<file path="config.mk">
export PLATFORM = ihp-sg13g2
export DESIGN_NAME = code_inverter
export DESIGN_NICKNAME = d
export VERILOG_FILES = /design/src/rtl/code_inverter.sv
export SDC_FILE = /design/constraint.sdc
export NUM_CORES = 1
export LEC_CHECK = 0
export BUFFER_PORTS_ARGS = -buffer_cell sg13g2_buf_2
export CAP_MARGIN = 20
export CORE_UTILIZATION = 41
export CTS_CLUSTER_SIZE = 7
export DETAILED_ROUTE_END_ITERATION = 12
export PLACE_DENSITY_LB_ADDON = 0.15
export SYNTH_ARGS = -nofsm -noshare
export SYNTH_HDL_FRONTEND = slang
export SYNTH_SLANG_ARGS = --single-unit
export TNS_END_PERCENT = 20
</file>
<file path="constraint.sdc">
create_clock -name clk -period 3.4 [get_ports clk]
set_input_delay 0.34 -clock clk [delete_from_list [all_inputs] [get_ports clk]]
set_output_delay 0.34 -clock clk [all_outputs]
set_load 0.02 [all_outputs]
</file>
<file path="src/rtl/code_inverter.sv">
// ---------------------------------------------------------------------------
// code_inverter
//   Finds every 8-bit preimage c with F(c) == req_code, where F is a fixed
//   piecewise forward map. Candidates 0x00..0xFF are scanned in ascending
//   order, one per cycle. Each match is emitted as one response beat, and
//   every request ends with a single terminating beat (rsp_end=1,
//   rsp_data=0x00).
//
// Ports
//   clk        in   1  clock, rising edge
//   rst        in   1  synchronous active-high reset
//   req_valid  in   1  request offered
//   req_ready  out  1  block can accept a request (IDLE only)
//   req_code   in   8  target code to invert
//   rsp_valid  out  1  response beat present
//   rsp_ready  in   1  consumer accepts beat
//   rsp_data   out  8  preimage value, 0x00 on the end beat
//   rsp_end    out  1  terminating beat of a request
//   busy       out  1  request in progress
//   match_cnt  out  9  preimages emitted for the current request
//                      (only when CODE_INV_CNT_EN is defined)
//
// Configuration macro: CODE_INV_CNT_EN adds the match_cnt port and counter.
// ---------------------------------------------------------------------------
module code_inverter (
  input  logic       clk,
  input  logic       rst,
  input  logic       req_valid,
  output logic       req_ready,
  input  logic [7:0] req_code,
  output logic       rsp_valid,
  input  logic       rsp_ready,
  output logic [7:0] rsp_data,
  output logic       rsp_end,
  output logic       busy
`ifdef CODE_INV_CNT_EN
  ,
  output logic [8:0] match_cnt
`endif
);

  typedef enum logic [1:0] {
    IDLE = 2'd0,
    SCAN = 2'd1,
    EMIT = 2'd2,
    END  = 2'd3
  } state_t;

  // Forward map F; all arithmetic wraps modulo 256.
  function automatic logic [7:0] fwd_map(input logic [7:0] x);
    logic [7:0] y;
    if (x == 8'hFF) begin
      y = 8'hFE;
    end else if (x >= 8'hF9) begin
      y = x + 8'h0F;
    end else if (x >= 8'hE1) begin
      y = x - 8'h10;
    end else if (x >= 8'hA1) begin
      y = x - 8'h11;
    end else if (x >= 8'h81) begin
      y = x - 8'h22;
    end else if (x >= 8'h41) begin
      y = x - 8'h33;
    end else if (x >= 8'h01) begin
      y = x - 8'h44;
    end else begin
      y = 8'h00;
    end
    return y;
  endfunction

  state_t     r_state;
  logic [7:0] r_cand;
  logic [7:0] r_code;
  logic [7:0] r_rsp_data;
  logic       r_rsp_valid;
  logic       r_rsp_end;
  logic       r_req_ready;
  logic       r_busy;

  state_t     w_state_nxt;
  logic [7:0] w_cand_nxt;
  logic [7:0] w_code_nxt;
  logic [7:0] w_data_nxt;
  logic       w_match;

  assign w_match = (fwd_map(r_cand) == r_code);

  // Next-state, candidate and response-data selection.
  always_comb begin
    w_state_nxt = r_state;
    w_cand_nxt  = r_cand;
    w_code_nxt  = r_code;
    w_data_nxt  = r_rsp_data;
    case (r_state)
      IDLE: begin
        if (req_valid && r_req_ready) begin
          w_state_nxt = SCAN;
          w_cand_nxt  = 8'h00;
          w_code_nxt  = req_code;
        end else begin
          w_state_nxt = IDLE;
        end
      end
      SCAN: begin
        if (w_match) begin
          // Candidate is held so EMIT knows whether it was the last one.
          w_state_nxt = EMIT;
          w_data_nxt  = r_cand;
        end else if (r_cand == 8'hFF) begin
          w_state_nxt = END;
          w_data_nxt  = 8'h00;
        end else begin
          w_cand_nxt  = r_cand + 8'h01;
        end
      end
      EMIT: begin
        if (rsp_ready) begin
          if (r_cand == 8'hFF) begin
            w_state_nxt = END;
            w_data_nxt  = 8'h00;
          end else begin
            w_state_nxt = SCAN;
            w_cand_nxt  = r_cand + 8'h01;
          end
        end else begin
          w_state_nxt = EMIT;
        end
      end
      END: begin
        if (rsp_ready) begin
          w_state_nxt = IDLE;
        end else begin
          w_state_nxt = END;
        end
      end
      default: begin
        w_state_nxt = IDLE;
        w_cand_nxt  = 8'h00;
        w_data_nxt  = 8'h00;
      end
    endcase
  end

  // State, datapath and registered output flags (decoded from next state).
  always_ff @(posedge clk) begin
    if (rst) begin
      r_state     <= IDLE;
      r_cand      <= 8'h00;
      r_code      <= 8'h00;
      r_rsp_data  <= 8'h00;
      r_rsp_valid <= 1'b0;
      r_rsp_end   <= 1'b0;
      r_req_ready <= 1'b1;
      r_busy      <= 1'b0;
    end else begin
      r_state     <= w_state_nxt;
      r_cand      <= w_cand_nxt;
      r_code      <= w_code_nxt;
      r_rsp_data  <= w_data_nxt;
      r_rsp_valid <= (w_state_nxt == EMIT) || (w_state_nxt == END);
      r_rsp_end   <= (w_state_nxt == END);
      r_req_ready <= (w_state_nxt == IDLE);
      r_busy      <= (w_state_nxt != IDLE);
    end
  end

  assign req_ready = r_req_ready;
  assign rsp_valid = r_rsp_valid;
  assign rsp_data  = r_rsp_data;
  assign rsp_end   = r_rsp_end;
  assign busy      = r_busy;

`ifdef CODE_INV_CNT_EN
  logic [8:0] r_match_cnt;

  // Match counter: cleared on accept, bumped on each data-beat handshake.
  always_ff @(posedge clk) begin
    if (rst) begin
      r_match_cnt <= 9'd0;
    end else if ((r_state == IDLE) && req_valid && r_req_ready) begin
      r_match_cnt <= 9'd0;
    end else if ((r_state == EMIT) && rsp_ready) begin
      r_match_cnt <= r_match_cnt + 9'd1;
    end else begin
      r_match_cnt <= r_match_cnt;
    end
  end

  assign match_cnt = r_match_cnt;
`endif

endmodule

</file>
<file path="ihp-sg13g2_excerpts/config.mk">
# Excerpt of ihp-sg13g2/config.mk
# A value set with ?= is a default, which the design's own settings replace.
export DONT_USE_CELLS += \
sg13g2_lgcp_1 \
sg13g2_sighold \
sg13g2_slgcp_1 \
sg13g2_dfrbp_2
export MIN_ROUTING_LAYER    ?= Metal2
export MAX_ROUTING_LAYER    ?= Metal5
</file>
<file path="ihp-sg13g2_excerpts/tech.lef">
# Excerpt of ihp-sg13g2/lef/sg13g2_tech.lef
LAYER Metal2
  TYPE ROUTING ;
  DIRECTION VERTICAL ;
  PITCH 0.48 ;
  WIDTH 0.20 ;
END Metal2
LAYER Metal3
  TYPE ROUTING ;
  DIRECTION HORIZONTAL ;
  PITCH 0.42 ;
  WIDTH 0.20 ;
END Metal3
LAYER Metal4
  TYPE ROUTING ;
  DIRECTION VERTICAL ;
  PITCH 0.48 ;
  WIDTH 0.20 ;
END Metal4
LAYER Metal5
  TYPE ROUTING ;
  DIRECTION HORIZONTAL ;
  PITCH 0.42 ;
  WIDTH 0.20 ;
END Metal5
# Excerpt of ihp-sg13g2/lef/sg13g2_stdcell.lef
SITE CoreSite
  CLASS CORE ;
  SIZE 0.48 BY 3.78 ;
END CoreSite
</file>
<file path="ihp-sg13g2_excerpts/setRC.tcl">
# Excerpt of ihp-sg13g2/setRC.tcl
# kohm/um and pF/um, for estimates until the routed wires are extracted.
set_layer_rc -layer Metal2 -resistance 2.53519E-03 -capacitance 1.69121E-04
set_layer_rc -layer Metal3 -resistance 1.54329E-03 -capacitance 1.82832E-04
set_layer_rc -layer Metal4 -resistance 6.31424E-04 -capacitance 1.66454E-04
set_layer_rc -layer Metal5 -resistance 6.84051E-04 -capacitance 8.57431E-05
set_wire_rc -signal -resistance 2.07259E-03 -capacitance 1.73072E-04
set_wire_rc -clock -resistance 2.48603E-03 -capacitance 1.44812E-04
</file>
<file path="ihp-sg13g2_excerpts/cells.lib">
/* Excerpt of the cell library that the flow read, with its values unchanged. It holds, for a
   selection of cell families, the type with the most instances after synthesis of the first run. It
   also covers part of the worst setup path after layout of the first run. Some of that path's arcs
   have their delay table, with only the index points near the path's slews and loads. Of an arc's
   conditions, only those that set its delay on the path are kept. The other tables are samples, cut
   to their first index points. Other cells, attributes and tables are omitted. */
/* ihp-sg13g2/lib/sg13g2_stdcell_typ_1p20V_25C.lib */
library (sg13g2_stdcell_typ_1p20V_25C) {
  delay_model : table_lookup;
  capacitive_load_unit (1,pf);
  leakage_power_unit : "1pW";
  time_unit : "1ns";
  voltage_unit : "1V";
  nom_temperature : 25;
  nom_voltage : 1.2;
  operating_conditions (sg13g2_stdcell_typ_1p20V_25C) {
    process : 1;
    temperature : 25;
    voltage : 1.2;
  }
  lu_table_template (TIMING_DELAY_7x7ds1) {
    variable_1 : input_net_transition;
    variable_2 : total_output_net_capacitance;
  }
  power_lut_template (passive_POWER_7x1ds1) {
    variable_1 : input_transition_time;
  }
  cell (sg13g2_a21o_1) {
    area : 12.7008;
    pin (X) {
      direction : "output";
      function : "((A1*A2)+B1)";
      max_capacitance : 0.3;
      timing () {
        related_pin : "B1";
        timing_sense : positive_unate;
        timing_type : combinational;
        when : "(A1 * !A2)";
        cell_fall (TIMING_DELAY_7x7ds1) {
          index_1 ("0.0966, 0.174");
          index_2 ("0.001, 0.0234");
          values ( \
            "0.12255, 0.187535", \
            "0.146158, 0.212662" \
          );
        }
      }
    }
    pin (A1) {
      direction : "input";
      capacitance : 0.00271758;
    }
    pin (A2) {
      direction : "input";
      capacitance : 0.00280734;
    }
    pin (B1) {
      direction : "input";
      capacitance : 0.00263163;
    }
  }
  cell (sg13g2_a21oi_1) {
    area : 9.072;
    cell_leakage_power : 114.477;
    pin (Y) {
      direction : "output";
      function : "!((A1*A2)+B1)";
      max_capacitance : 0.3;
    }
    pin (A1) {
      direction : "input";
      capacitance : 0.00301392;
    }
    pin (A2) {
      direction : "input";
      capacitance : 0.00304949;
    }
    pin (B1) {
      direction : "input";
      capacitance : 0.00287829;
    }
  }
  cell (sg13g2_buf_1) {
    area : 7.2576;
    pin (X) {
      direction : "output";
      function : "A";
      max_capacitance : 0.3;
      timing () {
        related_pin : "A";
        timing_sense : positive_unate;
        timing_type : combinational;
        cell_fall (TIMING_DELAY_7x7ds1) {
          index_1 ("0.0966, 0.174, 0.3294");
          index_2 ("0.0234, 0.039");
          values ( \
            "0.142136, 0.177085", \
            "0.163464, 0.198522", \
            "0.194589, 0.229552" \
          );
        }
      }
    }
    pin (A) {
      direction : "input";
      capacitance : 0.00226339;
    }
  }
  cell (sg13g2_dfrbpq_1) {
    area : 48.9888;
    cell_leakage_power : 510.516;
    pin (Q) {
      direction : "output";
      function : "IQ";
      max_capacitance : 0.3;
      timing () {
        related_pin : "CLK";
        timing_sense : non_unate;
        timing_type : rising_edge;
        cell_fall (TIMING_DELAY_7x7ds1) {
          index_1 ("0.0186, 0.0966, 0.174");
          index_2 ("0.0234, 0.039");
          values ( \
            "0.209118, 0.243731", \
            "0.246853, 0.281603", \
            "0.272107, 0.306819" \
          );
        }
      }
    }
    pin (CLK) {
      direction : "input";
      capacitance : 0.00276968;
      internal_power () {
        rise_power (passive_POWER_7x1ds1) {
          index_1 ("0.0186, 0.0966, 0.174");
          values ( \
            "0.0110468, 0.0106605, 0.0106869" \
          );
        }
      }
    }
    pin (D) {
      direction : "input";
      capacitance : 0.00141962;
    }
    pin (RESET_B) {
      direction : "input";
      capacitance : 0.00508666;
    }
    ff (IQ,IQN) {
      clear : "RESET_B'";
      clocked_on : "CLK";
      next_state : "D";
    }
  }
  cell (sg13g2_mux2_1) {
    area : 18.144;
    pin (X) {
      direction : "output";
      function : "(!S*A0)+(S*A1)";
      max_capacitance : 0.3;
      timing () {
        related_pin : "S";
        timing_sense : positive_unate;
        timing_type : combinational;
        when : "(!A0 * A1)";
        cell_fall (TIMING_DELAY_7x7ds1) {
          index_1 ("0.0186, 0.0966, 0.174");
          index_2 ("0.001, 0.0234");
          values ( \
            "0.108231, 0.174103", \
            "0.13872, 0.20482", \
            "0.160688, 0.228133" \
          );
        }
      }
    }
    pin (A0) {
      direction : "input";
      capacitance : 0.00278055;
    }
    pin (A1) {
      direction : "input";
      capacitance : 0.00288461;
    }
    pin (S) {
      direction : "input";
      capacitance : 0.00505031;
    }
  }
  cell (sg13g2_nand2_1) {
    area : 7.2576;
    cell_leakage_power : 81.2456;
    pin (Y) {
      direction : "output";
      function : "!(A*B)";
      max_capacitance : 0.3;
    }
    pin (A) {
      direction : "input";
      capacitance : 0.00288593;
    }
    pin (B) {
      direction : "input";
      capacitance : 0.00297812;
    }
  }
  cell (sg13g2_nand2_2) {
    area : 10.8864;
    pin (Y) {
      direction : "output";
      function : "!(A*B)";
      max_capacitance : 0.6;
      timing () {
        related_pin : "B";
        timing_sense : negative_unate;
        timing_type : combinational;
        cell_fall (TIMING_DELAY_7x7ds1) {
          index_1 ("0.174, 0.3294");
          index_2 ("0.001, 0.0468");
          values ( \
            "0.0707263, 0.201703", \
            "0.0874377, 0.253501" \
          );
        }
      }
    }
    pin (A) {
      direction : "input";
      capacitance : 0.00559162;
    }
    pin (B) {
      direction : "input";
      capacitance : 0.00571313;
    }
  }
  cell (sg13g2_nor4_2) {
    area : 21.7728;
    pin (Y) {
      direction : "output";
      function : "!(A+B+C+D)";
      max_capacitance : 0.6;
      timing () {
        related_pin : "A";
        timing_sense : negative_unate;
        timing_type : combinational;
        cell_rise (TIMING_DELAY_7x7ds1) {
          index_1 ("0.0186, 0.0966, 0.174");
          index_2 ("0.001, 0.0468");
          values ( \
            "0.111204, 0.386114", \
            "0.13666, 0.41212", \
            "0.153314, 0.431654" \
          );
        }
      }
      timing () {
        related_pin : "D";
        timing_sense : negative_unate;
        timing_type : combinational;
        cell_rise (TIMING_DELAY_7x7ds1) {
          index_1 ("0.0186, 0.0966, 0.174");
          index_2 ("0.001, 0.0468");
          values ( \
            "0.0622659, 0.339914", \
            "0.0865372, 0.365531", \
            "0.10441, 0.392836" \
          );
        }
      }
    }
    pin (A) {
      direction : "input";
      capacitance : 0.00575888;
    }
    pin (B) {
      direction : "input";
      capacitance : 0.00571716;
    }
    pin (C) {
      direction : "input";
      capacitance : 0.00567206;
    }
    pin (D) {
      direction : "input";
      capacitance : 0.00553397;
    }
  }
  cell (sg13g2_o21ai_1) {
    area : 9.072;
    cell_leakage_power : 126.64;
    pin (Y) {
      direction : "output";
      function : "!((A1+A2)*B1)";
      max_capacitance : 0.3;
    }
    pin (A1) {
      direction : "input";
      capacitance : 0.00337155;
    }
    pin (A2) {
      direction : "input";
      capacitance : 0.0033406;
    }
    pin (B1) {
      direction : "input";
      capacitance : 0.00320963;
    }
  }
}
</file>
* Word level (Yosys, flattened, before mapping)
Index checks and enable logic that the tools add are counted.
Word-level totals: memories kept 0, input bits 12, bits in read-only memories 0, memory bits (writable) 0, flip-flop bits (word level) 30, bits in latches 0
Cells by class: $mul 0, eq/ne operators 10, shifts and indexed selects 0, bitwise logic cells 0, magnitude comparators 6, mux-type cells 23, $add $sub $neg 7, reduce and logical (&&, ||, !) cells 10, div/mod/pow operators 0
Operators with widths (count):
- $mux W8 | 14
- $ge A8 B8 Y1 const B | 4
- $pmux W8 S3 | 1
- $pmux W8 S2 | 1
- $sub A8 B5 Y8 const B | 2
- $sub A8 B6 Y8 const B | 2
- $mux W2 | 5
- $add A8 B1 Y8 const B | 1
- $add A8 B4 Y8 const B | 1
- $eq A2 B2 Y1 const B | 4
- $eq A8 B8 Y1 | 1
- $eq A8 B8 Y1 const B | 1
- $ge A8 B1 Y1 const B | 1
- $ge A8 B7 Y1 const B | 1
- $pmux W2 S4 | 1
- $sub A8 B7 Y8 const B | 1
- $ne A2 B2 Y1 const B | 3
- $logic_not A2 Y1 | 2
- $reduce_and A2 Y1 | 2
- $reduce_and A4 Y1 | 1
- $reduce_bool A2 Y1 | 2
- $reduce_bool A3 Y1 | 1
- $eq A2 B1 Y1 const B | 1
- $logic_and A1 B1 Y1 | 1
- other kinds (2) | 2

* Logic depth before layout (Yosys ltp)
Gate-level depths: netlist of the first run.
word-level depth 13, depth in mapped cells 12, gate-level depth less buffers 9

* Least setup slack after synthesis of the first run
Ideal clock, no wire load.
path type reg2reg, start reg r_cand[3], end reg r_rsp_data[4] (netlist: rsp_data[4]), data arrival time 1.712 ns, stages on the path, launching flop included 13, path slack 1.560 ns, required time 3.272 ns, path buffers 3, clock period less this slack 1.840 ns, path through dfrbpq_1 -> buf_8 -> nand4_1 -> or3_1 -> buf_2 -> and2_1 -> a221oi_1 -> xor2_1 -> nor4_2 -> nand3b_1 -> or3_1 -> buf_4 -> o21ai_1
Between the ends: longest elaborated chain between the ends 11, elaborated cells on any way between the ends 25, those cells by class add/sub (6); order compare (6); eq/ne (2); mux (11)
Ends and longest elaborated chain:
- from (decl) | line 73 | logic [7:0] r_cand;
- from (signal assigned) | line 158 | r_cand <= w_cand_nxt;
- $sub A8 B7 Y8 or $ge A8 B1 Y1 (tied branches) | line 65, 64
- $mux W8 | line 64 | end else if (x >= 8'h01) begin
- $mux W8 | line 62 | end else if (x >= 8'h41) begin
- $mux W8 | line 60 | end else if (x >= 8'h81) begin
- $mux W8 | line 58 | end else if (x >= 8'hA1) begin
- $mux W8 | line 56 | end else if (x >= 8'hE1) begin
- $mux W8 | line 54 | end else if (x >= 8'hF9) begin
- $mux W8 | line 52 | if (x == 8'hFF) begin
- $eq A8 B8 Y1 | line 87 | assign w_match = (fwd_map(r_cand) == r_code);
- $mux W8 | line 106 | if (w_match) begin
- $pmux W8 S2 (*) | line 95 | case (r_state)
- to (signal assigned) | line 160 | r_rsp_data <= w_data_nxt;
- to (decl) | line 75 | logic [7:0] r_rsp_data;
Every way passes the cells marked *; elsewhere a longest branch is shown, timed or not. The select of a mux whose other input is x is not followed. A chain may end at the register's enable or synchronous reset.

* Worst setup path after layout of the first run
start reg r_cand[0], end reg r_cand[6]
Between the ends: longest elaborated chain between the ends 11, elaborated cells on any way between the ends 28, those cells by class add/sub (7); order compare (6); eq/ne (3); mux (11); reduce/logical (1)
Ends and longest elaborated chain (line):
- $sub A8 B7 Y8 or $ge A8 B1 Y1 (tied branches) | 65, 64
- $mux W8 | 64
- $mux W8 | 62
- $mux W8 | 60
- $mux W8 | 58
- $mux W8 | 56
- $mux W8 | 54
- $mux W8 | 52
- $eq A8 B8 Y1 | 87
- $ne A2 B2 Y1 (no line)
- $reduce_and A4 Y1 (no line)
Several ways; a longest one is shown, not always the timed one. The select of a mux whose other input is x is not followed.

* Use of the excerpt's cells after synthesis of the first run
Cells by type:
- o21ai_1 | count 47, total area 426.4 µm²
- nand2_1 | count 40, total area 290.3 µm²
- dfrbpq_1 | count 29, total area 1420.7 µm²
- a21oi_1 | count 27, total area 244.9 µm²
- a21o_1 | count 13, total area 165.1 µm²
- buf_1 | count 11, total area 79.8 µm²
- nor4_2 | count 3, total area 65.3 µm²
- mux2_1 | count 3, total area 54.4 µm²
- nand2_2 | count 1, total area 10.9 µm²
- other types (25) | count 172, total area 1828.8 µm²
- total | count 346, total area 4586.7 µm²

* Cell delays on the worst setup path of the routed design of the first run
With extracted wires. A load is pins plus wire; the timer also models wire resistance, so a delay can differ from the table's value at that load.
Start of the path: path type reg2reg, clock arrival at the launching flip-flop 0.2204 ns
Arc by arc:
- dfrbpq_1 | timing arc CLK -> Q, edges rise -> fall, wire delay to the input 0.0000 ns, input transition 0.0367 ns, fanout 8, output load 0.0307 pF, cell delay 0.2338 ns, arrival at the output 0.4542 ns
- buf_1 | timing arc A -> X, edges fall -> fall, wire delay to the input 0.0004 ns, input transition 0.0994 ns, fanout 8, output load 0.0325 pF, cell delay 0.1630 ns, arrival at the output 0.6176 ns
- buf_1 | timing arc A -> X, edges fall -> fall, wire delay to the input 0.0002 ns, input transition 0.1066 ns, fanout 8, output load 0.0373 pF, cell delay 0.1757 ns, arrival at the output 0.7935 ns
- nor4_2 | timing arc A -> Y, edges fall -> rise, wire delay to the input 0.0005 ns, input transition 0.1210 ns, fanout 4, output load 0.0249 pF, cell delay 0.2861 ns, arrival at the output 1.0801 ns
- nand2_2 | timing arc B -> Y, edges rise -> fall, wire delay to the input 0.0006 ns, input transition 0.2645 ns, fanout 3, output load 0.0201 pF, cell delay 0.1436 ns, arrival at the output 1.2242 ns
- mux2_1 | timing arc S -> X, edges fall -> fall, wire delay to the input 0.0001 ns, input transition 0.0978 ns, fanout 2, output load 0.0102 pF, cell delay 0.1660 ns, arrival at the output 1.3903 ns
- a221oi_1 | timing arc B2 -> Y, edges fall -> rise, wire delay to the input 0.0001 ns, input transition 0.0546 ns, fanout 1, output load 0.0050 pF, cell delay 0.1561 ns, arrival at the output 1.5466 ns
- nand3b_1 | timing arc B -> Y, edges rise -> fall, wire delay to the input 0.0000 ns, input transition 0.1300 ns, fanout 1, output load 0.0075 pF, cell delay 0.1324 ns, arrival at the output 1.6790 ns
- nor4_2 | timing arc D -> Y, edges fall -> rise, wire delay to the input 0.0001 ns, input transition 0.0956 ns, fanout 4, output load 0.0286 pF, cell delay 0.2538 ns, arrival at the output 1.9330 ns
- a21o_1 | timing arc A1 -> X, edges rise -> rise, wire delay to the input 0.0008 ns, input transition 0.2901 ns, fanout 8, output load 0.0419 pF, cell delay 0.2947 ns, arrival at the output 2.2284 ns
- a221oi_1 | timing arc A1 -> Y, edges rise -> fall, wire delay to the input 0.0006 ns, input transition 0.1783 ns, fanout 1, output load 0.0052 pF, cell delay 0.1353 ns, arrival at the output 2.3643 ns
- a21o_1 | timing arc B1 -> X, edges fall -> fall, wire delay to the input 0.0000 ns, input transition 0.1234 ns, fanout 1, output load 0.0026 pF, cell delay 0.1354 ns, arrival at the output 2.4998 ns
At the end point: data arrival time 2.4998 ns, required time 3.5100 ns, path slack 1.0101 ns

==> metrics.cfg, run 1 <==
[sta]
fin_tns_setup_ps=0
fmaxAchievable_mhz=418
rsz0062_at_grt=no
fin_ws_ps=1010
fin_skew_ps=10.1
fin_hold_ws_ps=275
hold_viol_final=0
final-setup-viol-count=0
tightestPinTransition_ps=420
min_period_ps=2390
maxSlewHeadroom=0.832
fanout_violations=0
drv_slew=0
period_share=0.703

[pwr]
p_int_uw=752
power_density_nw_per_um2=222
p_leak_uw=0.365
power_switching_share=0.333
seqPwrFrac=0.469
peakVddDrop_mv=2.29
combPwrFrac=0.365
power.share.clock=0.166
p_sw_uw=375

[worst_setup_path]
rrSetupSlack_ps=1010
timing.rr.start=r_cand[0]
cp-start-kind=flip-flop
cp_max_fo=8
reg2reg_to=r_cand[6]
endpoint_kind=flip-flop
critPathArrivalTime_ps=2500
r2r_cells=11
critPathKind=flip-flop to flip-flop
required_ps=3510

[route]
drt_iter0_drc=161
drt_pass1_iterations=4
wirelength_um=9830
wire_per_inst_um=23.7
vias_per_cell=6.50
drc=0
vias=2696
ant_nets=0
drt-metal2-wl_um=5010
metal4_length_um=300
route.metal3.wl_um=4520

[placement]
numPortBuffers=23
dp_hpwl_um=7720
place_area_um2=4930
pre_cts_slack_ps=1050
routabilityCongestion=0.503

[floorplanning]
ioPinCount=24
chipHeight_um=141
tap_cells=0
dieWidth_um=141
num_rows=27
die_area_um2=19800
coreArea_um2=10700
initial_core_util=0.428

[worst_hold_path]
hp-start=req_code[7]
hold_path_end=r_code[7]
hp-class=input pin to flip-flop
min_path_cells=3

[final_layout]
fin_util=0.474
design_area_um2=5080
n_antenna_cell=0
area_growth_pct=10.8
layout-drive-gt1-share=0.0988
finalNetCount=426

[synthesis]
yosys-top-cells-count=o21ai_1, nand2_1, dfrbpq_1, a21oi_1
syn_area_per_cell_um2=13.3
yosys_register_bits=29
ys_warn_count=1
synth_most_common_cell=o21ai_1
synth_cells=346
synth.top_cell.area_share=0.310
synth_area_um2=4590
ys_seq_area_frac=0.310
synth_area_leader_cell=dfrbpq_1
synth_cell_type_count=34
ys.flop_type=dfrbpq_1
synth_area_leaders=dfrbpq_1, o21ai_1, nand2_1

[run_status]
status=finished clean

[clock_tree]
cts_made_buffers=9
hold_buffers=0
cts-root-buf=buf_4
cts_buffer_depth=2
clock-sinks=29
cts_tree=built
cts_resized=0
htree_levels=3
clk_pin_slew_worst_paths_ps=50
insertion_delay_ps=230
postCtsSetupBuffers=0

[global_routing]
antenna_found_initial=0
grt_pass1_vias=2651
grt_use_total=0.0697
grt_overflow=0
grt_max_degree=9
grt_pass1_wl_um=15800

[flow_run]
maxCapViolations=0

==> final cells by class <==
class	instances	area [um2]
Sequential cell	29	1420
Clock buffer	9	131
Tie cell	29	210
Fill cell	697	5650
Inverter	14	76.2
Multi-Input combinational cell	272	2760
Timing Repair Buffer	59	470
Clock inverter	3	16.3
==> layer usage <==
layer,track usage,vias to the layer above,share of wire
Metal5,0,-,0
Metal4,0,0,0.031
Metal3,0.112,69,0.46
Metal2,0.173,1255,0.51
Metal1,-,1372,-
==> state kept, by name (all words and copies together) (netlist names) <==
signal and flops:
busy 1, r_cand 8, r_code 8, r_state 2, req_ready 1, rsp_data 8, rsp_end 1
==> metrics by stage <==
stage,total power [uW],cells
final,1130,415
after global routing,1190,415
after floorplan,845,374
after detailed placement,937,403
after global placement,934,403
after CTS,1130,415
==> worst max path at each step <==
stage	from	to	cells after the start	slack [ps]
after global placement	r_cand[0]	rsp_data[5]	11	1090
after floorplan	r_cand[3]	rsp_data[4]	12	1560
after CTS	r_cand[0]	rsp_data[5]	11	1030
after detailed placement	r_cand[0]	rsp_data[5]	11	1050
final	r_cand[0]	r_cand[6]	11	1010
after global routing	r_cand[0]	rsp_data[5]	11	810
==> layout by cell type (no fill, tap or decap) <==
cell type  instances
buf_4              9
nor4_1             1
nand2b_1           9
o21ai_1           47
nand3b_1           6
nand2_1           40
and4_1             1
and3_1             1
a22oi_1            3
a21oi_1           27
or2_1              6
inv_1             17
buf_1             36
a21oi_2            2
mux2_1             3
a221oi_1          17
nor2b_1            2
or3_1             10
and2_1            12
nand3_1           19
nand2_2            1
buf_2             23
or4_1              5
xnor2_1            3
nand4_1            9
nor3_1             6
nor3_2             3
nor4_2             3
nor2_1            19
xor2_1             4
a21o_1            13
tiehi             29
dfrbpq_1          29
==> power groups by stage <==
stage	Clock, uW	Combinational, uW	Sequential, uW
after floorplan	0	310	535
after global placement	0	401	533
after detailed placement	0	404	534
after CTS	193	406	529
after global routing	209	450	532
final	187	411	529
==> logic make-up (layout without fill, tap and decap cells) <==
kind of cell | count (synthesis) | in the layout | synth area share
and+or+nand+nor | 153 | 153 | 0.317
AOI/OAI and AO/OA | 109 | 109 | 0.250
other | 1 | 29 | 0.00158
muxes | 3 | 3 | 0.0119
buffers and inverters | 44 | 85 | 0.0878
DFF | 29 | 29 | 0.310
xor gates and xnor gates | 7 | 7 | 0.0222
==> worst max-delay path, cell delays in order, from the launching register on <==
cell	delay (ps)
dfrbpq_1	230
buf_1	160
buf_1	180
nor4_2	290
nand2_2	140
mux2_1	170
a221oi_1	160
nand3b_1	130
nor4_2	250
a21o_1	290
a221oi_1	140
a21o_1	140
Note: power is estimated with default switching activity, not from simulation.
==> run 2, diff against run 1 <==
Clock period 3.4 ns to 1.94 ns, I/O delays scaled along.
==> run 2 against run 1 <==
Compared with the run above: the flow now finishes with violations (negative setup slack); sequential power grew 75%; critical path depth rose by 2; first-iteration DRC count grew 19%; register-to-register slack got worse by 1100 ps; cell count is 19% higher; power is 90% higher; combinational power is 110% higher; sequential cell count unchanged; utilization up 7.1 points; setup slack lost 1100 ps; clock skew is 5.6 ps lower; largest cell class unchanged; highest routed layer unchanged.
==> metrics.cfg, run 2 (synthesis gave the netlist of run 1 again) <==
[clock_tree]
insertion_delay_ps=220
hold_buffers=0
cts_made_buffers=9
clock-sinks=29
cts_buffer_depth=2
cts_tree=built
htree_levels=3
clk_pin_slew_worst_paths_ps=40
cts-root-buf=buf_4

[worst_setup_path]
cp-start-kind=flip-flop
critPathArrivalTime_ps=2100
critPathKind=flip-flop to flip-flop
crit_start=r_cand[0]
crit_end=r_cand[3]
r2r_cells=13
rrSetupSlack_ps=-60
cp_max_fo=7
reg2reg_to=r_cand[3]
endpoint_kind=flip-flop
timing.rr.start=r_cand[0]
required_ps=2040

[global_routing]
top_usage_layer=Metal2
grtUsagemetal4=0
metal3_usage=0.129
antenna_found_initial=0
grt_overflow=0
grt_pass1_vias=2959
grt_pass1_wl_um=17600
use_metal2=0.187
grt_use_total=0.0772
grt_max_degree=9

[sta]
tightestPinTransition_ps=358
period_share=1.03
final-setup-viol-count=15
drv_slew=0
min_period_ps=2000
fanout_violations=0
maxSlewHeadroom=0.857
hold_viol_final=0
fin_ws_ps=-61.7
fmaxAchievable_mhz=500
fin_skew_ps=4.47
rsz0062_at_grt=yes

[pwr]
peakVddDrop_mv=4.82
p_leak_uw=0.325
power_density_nw_per_um2=366

[route]
drc=0
drt_iter0_drc=191
ant_nets=0
drt_pass1_iterations=4
vias_per_cell=6.01
drt-metal2-wl_um=5430
metal4_length_um=439
wirelength_um=10800
route.metal3.wl_um=4970
vias=2959
wire_per_inst_um=22.0

[run_status]
violations=negative setup slack
status=finished with violations

[placement]
placedCellCount=465
pre_cts_slack_ps=-100
routabilityCongestion=0.473
dp_hpwl_um=8640
numPortBuffers=23

[floorplanning]
die_area_um2=19800
tap_cells=0
dieWidth_um=141
ioPinCount=24
chipHeight_um=141
num_rows=27
initial_core_util=0.428
coreArea_um2=10700

[final_layout]
final_common_cell=buf_1
area_growth_pct=27.3
fill_cells=670
layout_common_cells=buf_1, o21ai_1, buf_2, nand2_1, tiehi
finalNetCount=503
fin_cells=492
layout-drive-gt1-share=0.165
n_antenna_cell=0

[flow_run]
maxCapViolations=0

[worst_hold_path]
hp-class=input pin to flip-flop

run 2: cell types whose count changed in the layout (fill, tap and decap cells not counted), moves of 5 or more:
cell	change
buf_1	+48
buf_8	+6
buf_2	+18
dfrbpq_1	-7
buf_4	+5
dfrbpq_2	+7
run 2: layout make-up:
cell class | instances | area, um2 | area share
Sequential cell | 29 | 1430 | 0.246
Clock inverter | 3 | 16.3 | 0.00280
Timing Repair Buffer | 136 | 1200 | 0.205
Inverter | 14 | 76.2 | 0.0131
Multi-Input combinational cell | 272 | 2770 | 0.475
Clock buffer | 9 | 131 | 0.0224
Tie cell | 29 | 210 | 0.0361
run 2: through the flow:
stage	setup TNS, ps	utilization	instance area, um2	total power (uW)	hold WS, ps
global placement	-417	0.514	5520	1740	298
global route	-2700	0.544	5840	2260	125
finish	-474	0.544	5840	2140	138
CTS	-162	0.538	5780	2110	124
floorplan	0	-	4790	1480	287
detailed placement	-663	0.514	5520	1740	302
run 2: report_power, final:
part | switching [uW] | internal [uW]
combinational | 517 | 366
sequential | 29.6 | 895
clock | 154 | 174
total | 701 | 1440
run 2: worst min-delay path by stage:
| stage | startpoint | depth (start not counted) | to | slack, ps |
|---|---|---|---|---|
| global placement | r_code[6] | 2 | r_code[6] | 300 |
| floorplan | r_code[1] | 2 | r_code[1] | 290 |
| finish | req_code[7] | 3 | r_code[7] | 140 |
| global route | req_code[5] | 3 | r_code[5] | 120 |
| detailed placement | r_code[6] | 2 | r_code[6] | 300 |
| CTS | req_code[7] | 3 | r_code[7] | 120 |
run 2: worst max-delay path: stages (launching register included):
cell	delay (ps)
dfrbpq_2	200
buf_8	80
nor4_2	140
buf_2	140
a21o_1	90
nand3_1	80
a221oi_1	210
xor2_1	120
nor4_2	200
buf_1	120
buf_2	90
a21oi_2	110
o21ai_1	140
a21o_1	140
run 2: repair_timing:
item | 4_1_cts | 5_1_grt
resized for setup | 13 | 5
setup buffers | 11 | 6
endpoints found under the setup margin | 16 | 19
pin swaps | 16 | 13
endpoints found under the hold margin | 0 | 0
run 2: layer usage:
layer,vias to the layer above,share of wire
Metal1,1531,-
Metal2,1349,0.50
Metal3,79,0.46
Metal4,0,0.041
Metal5,-,0
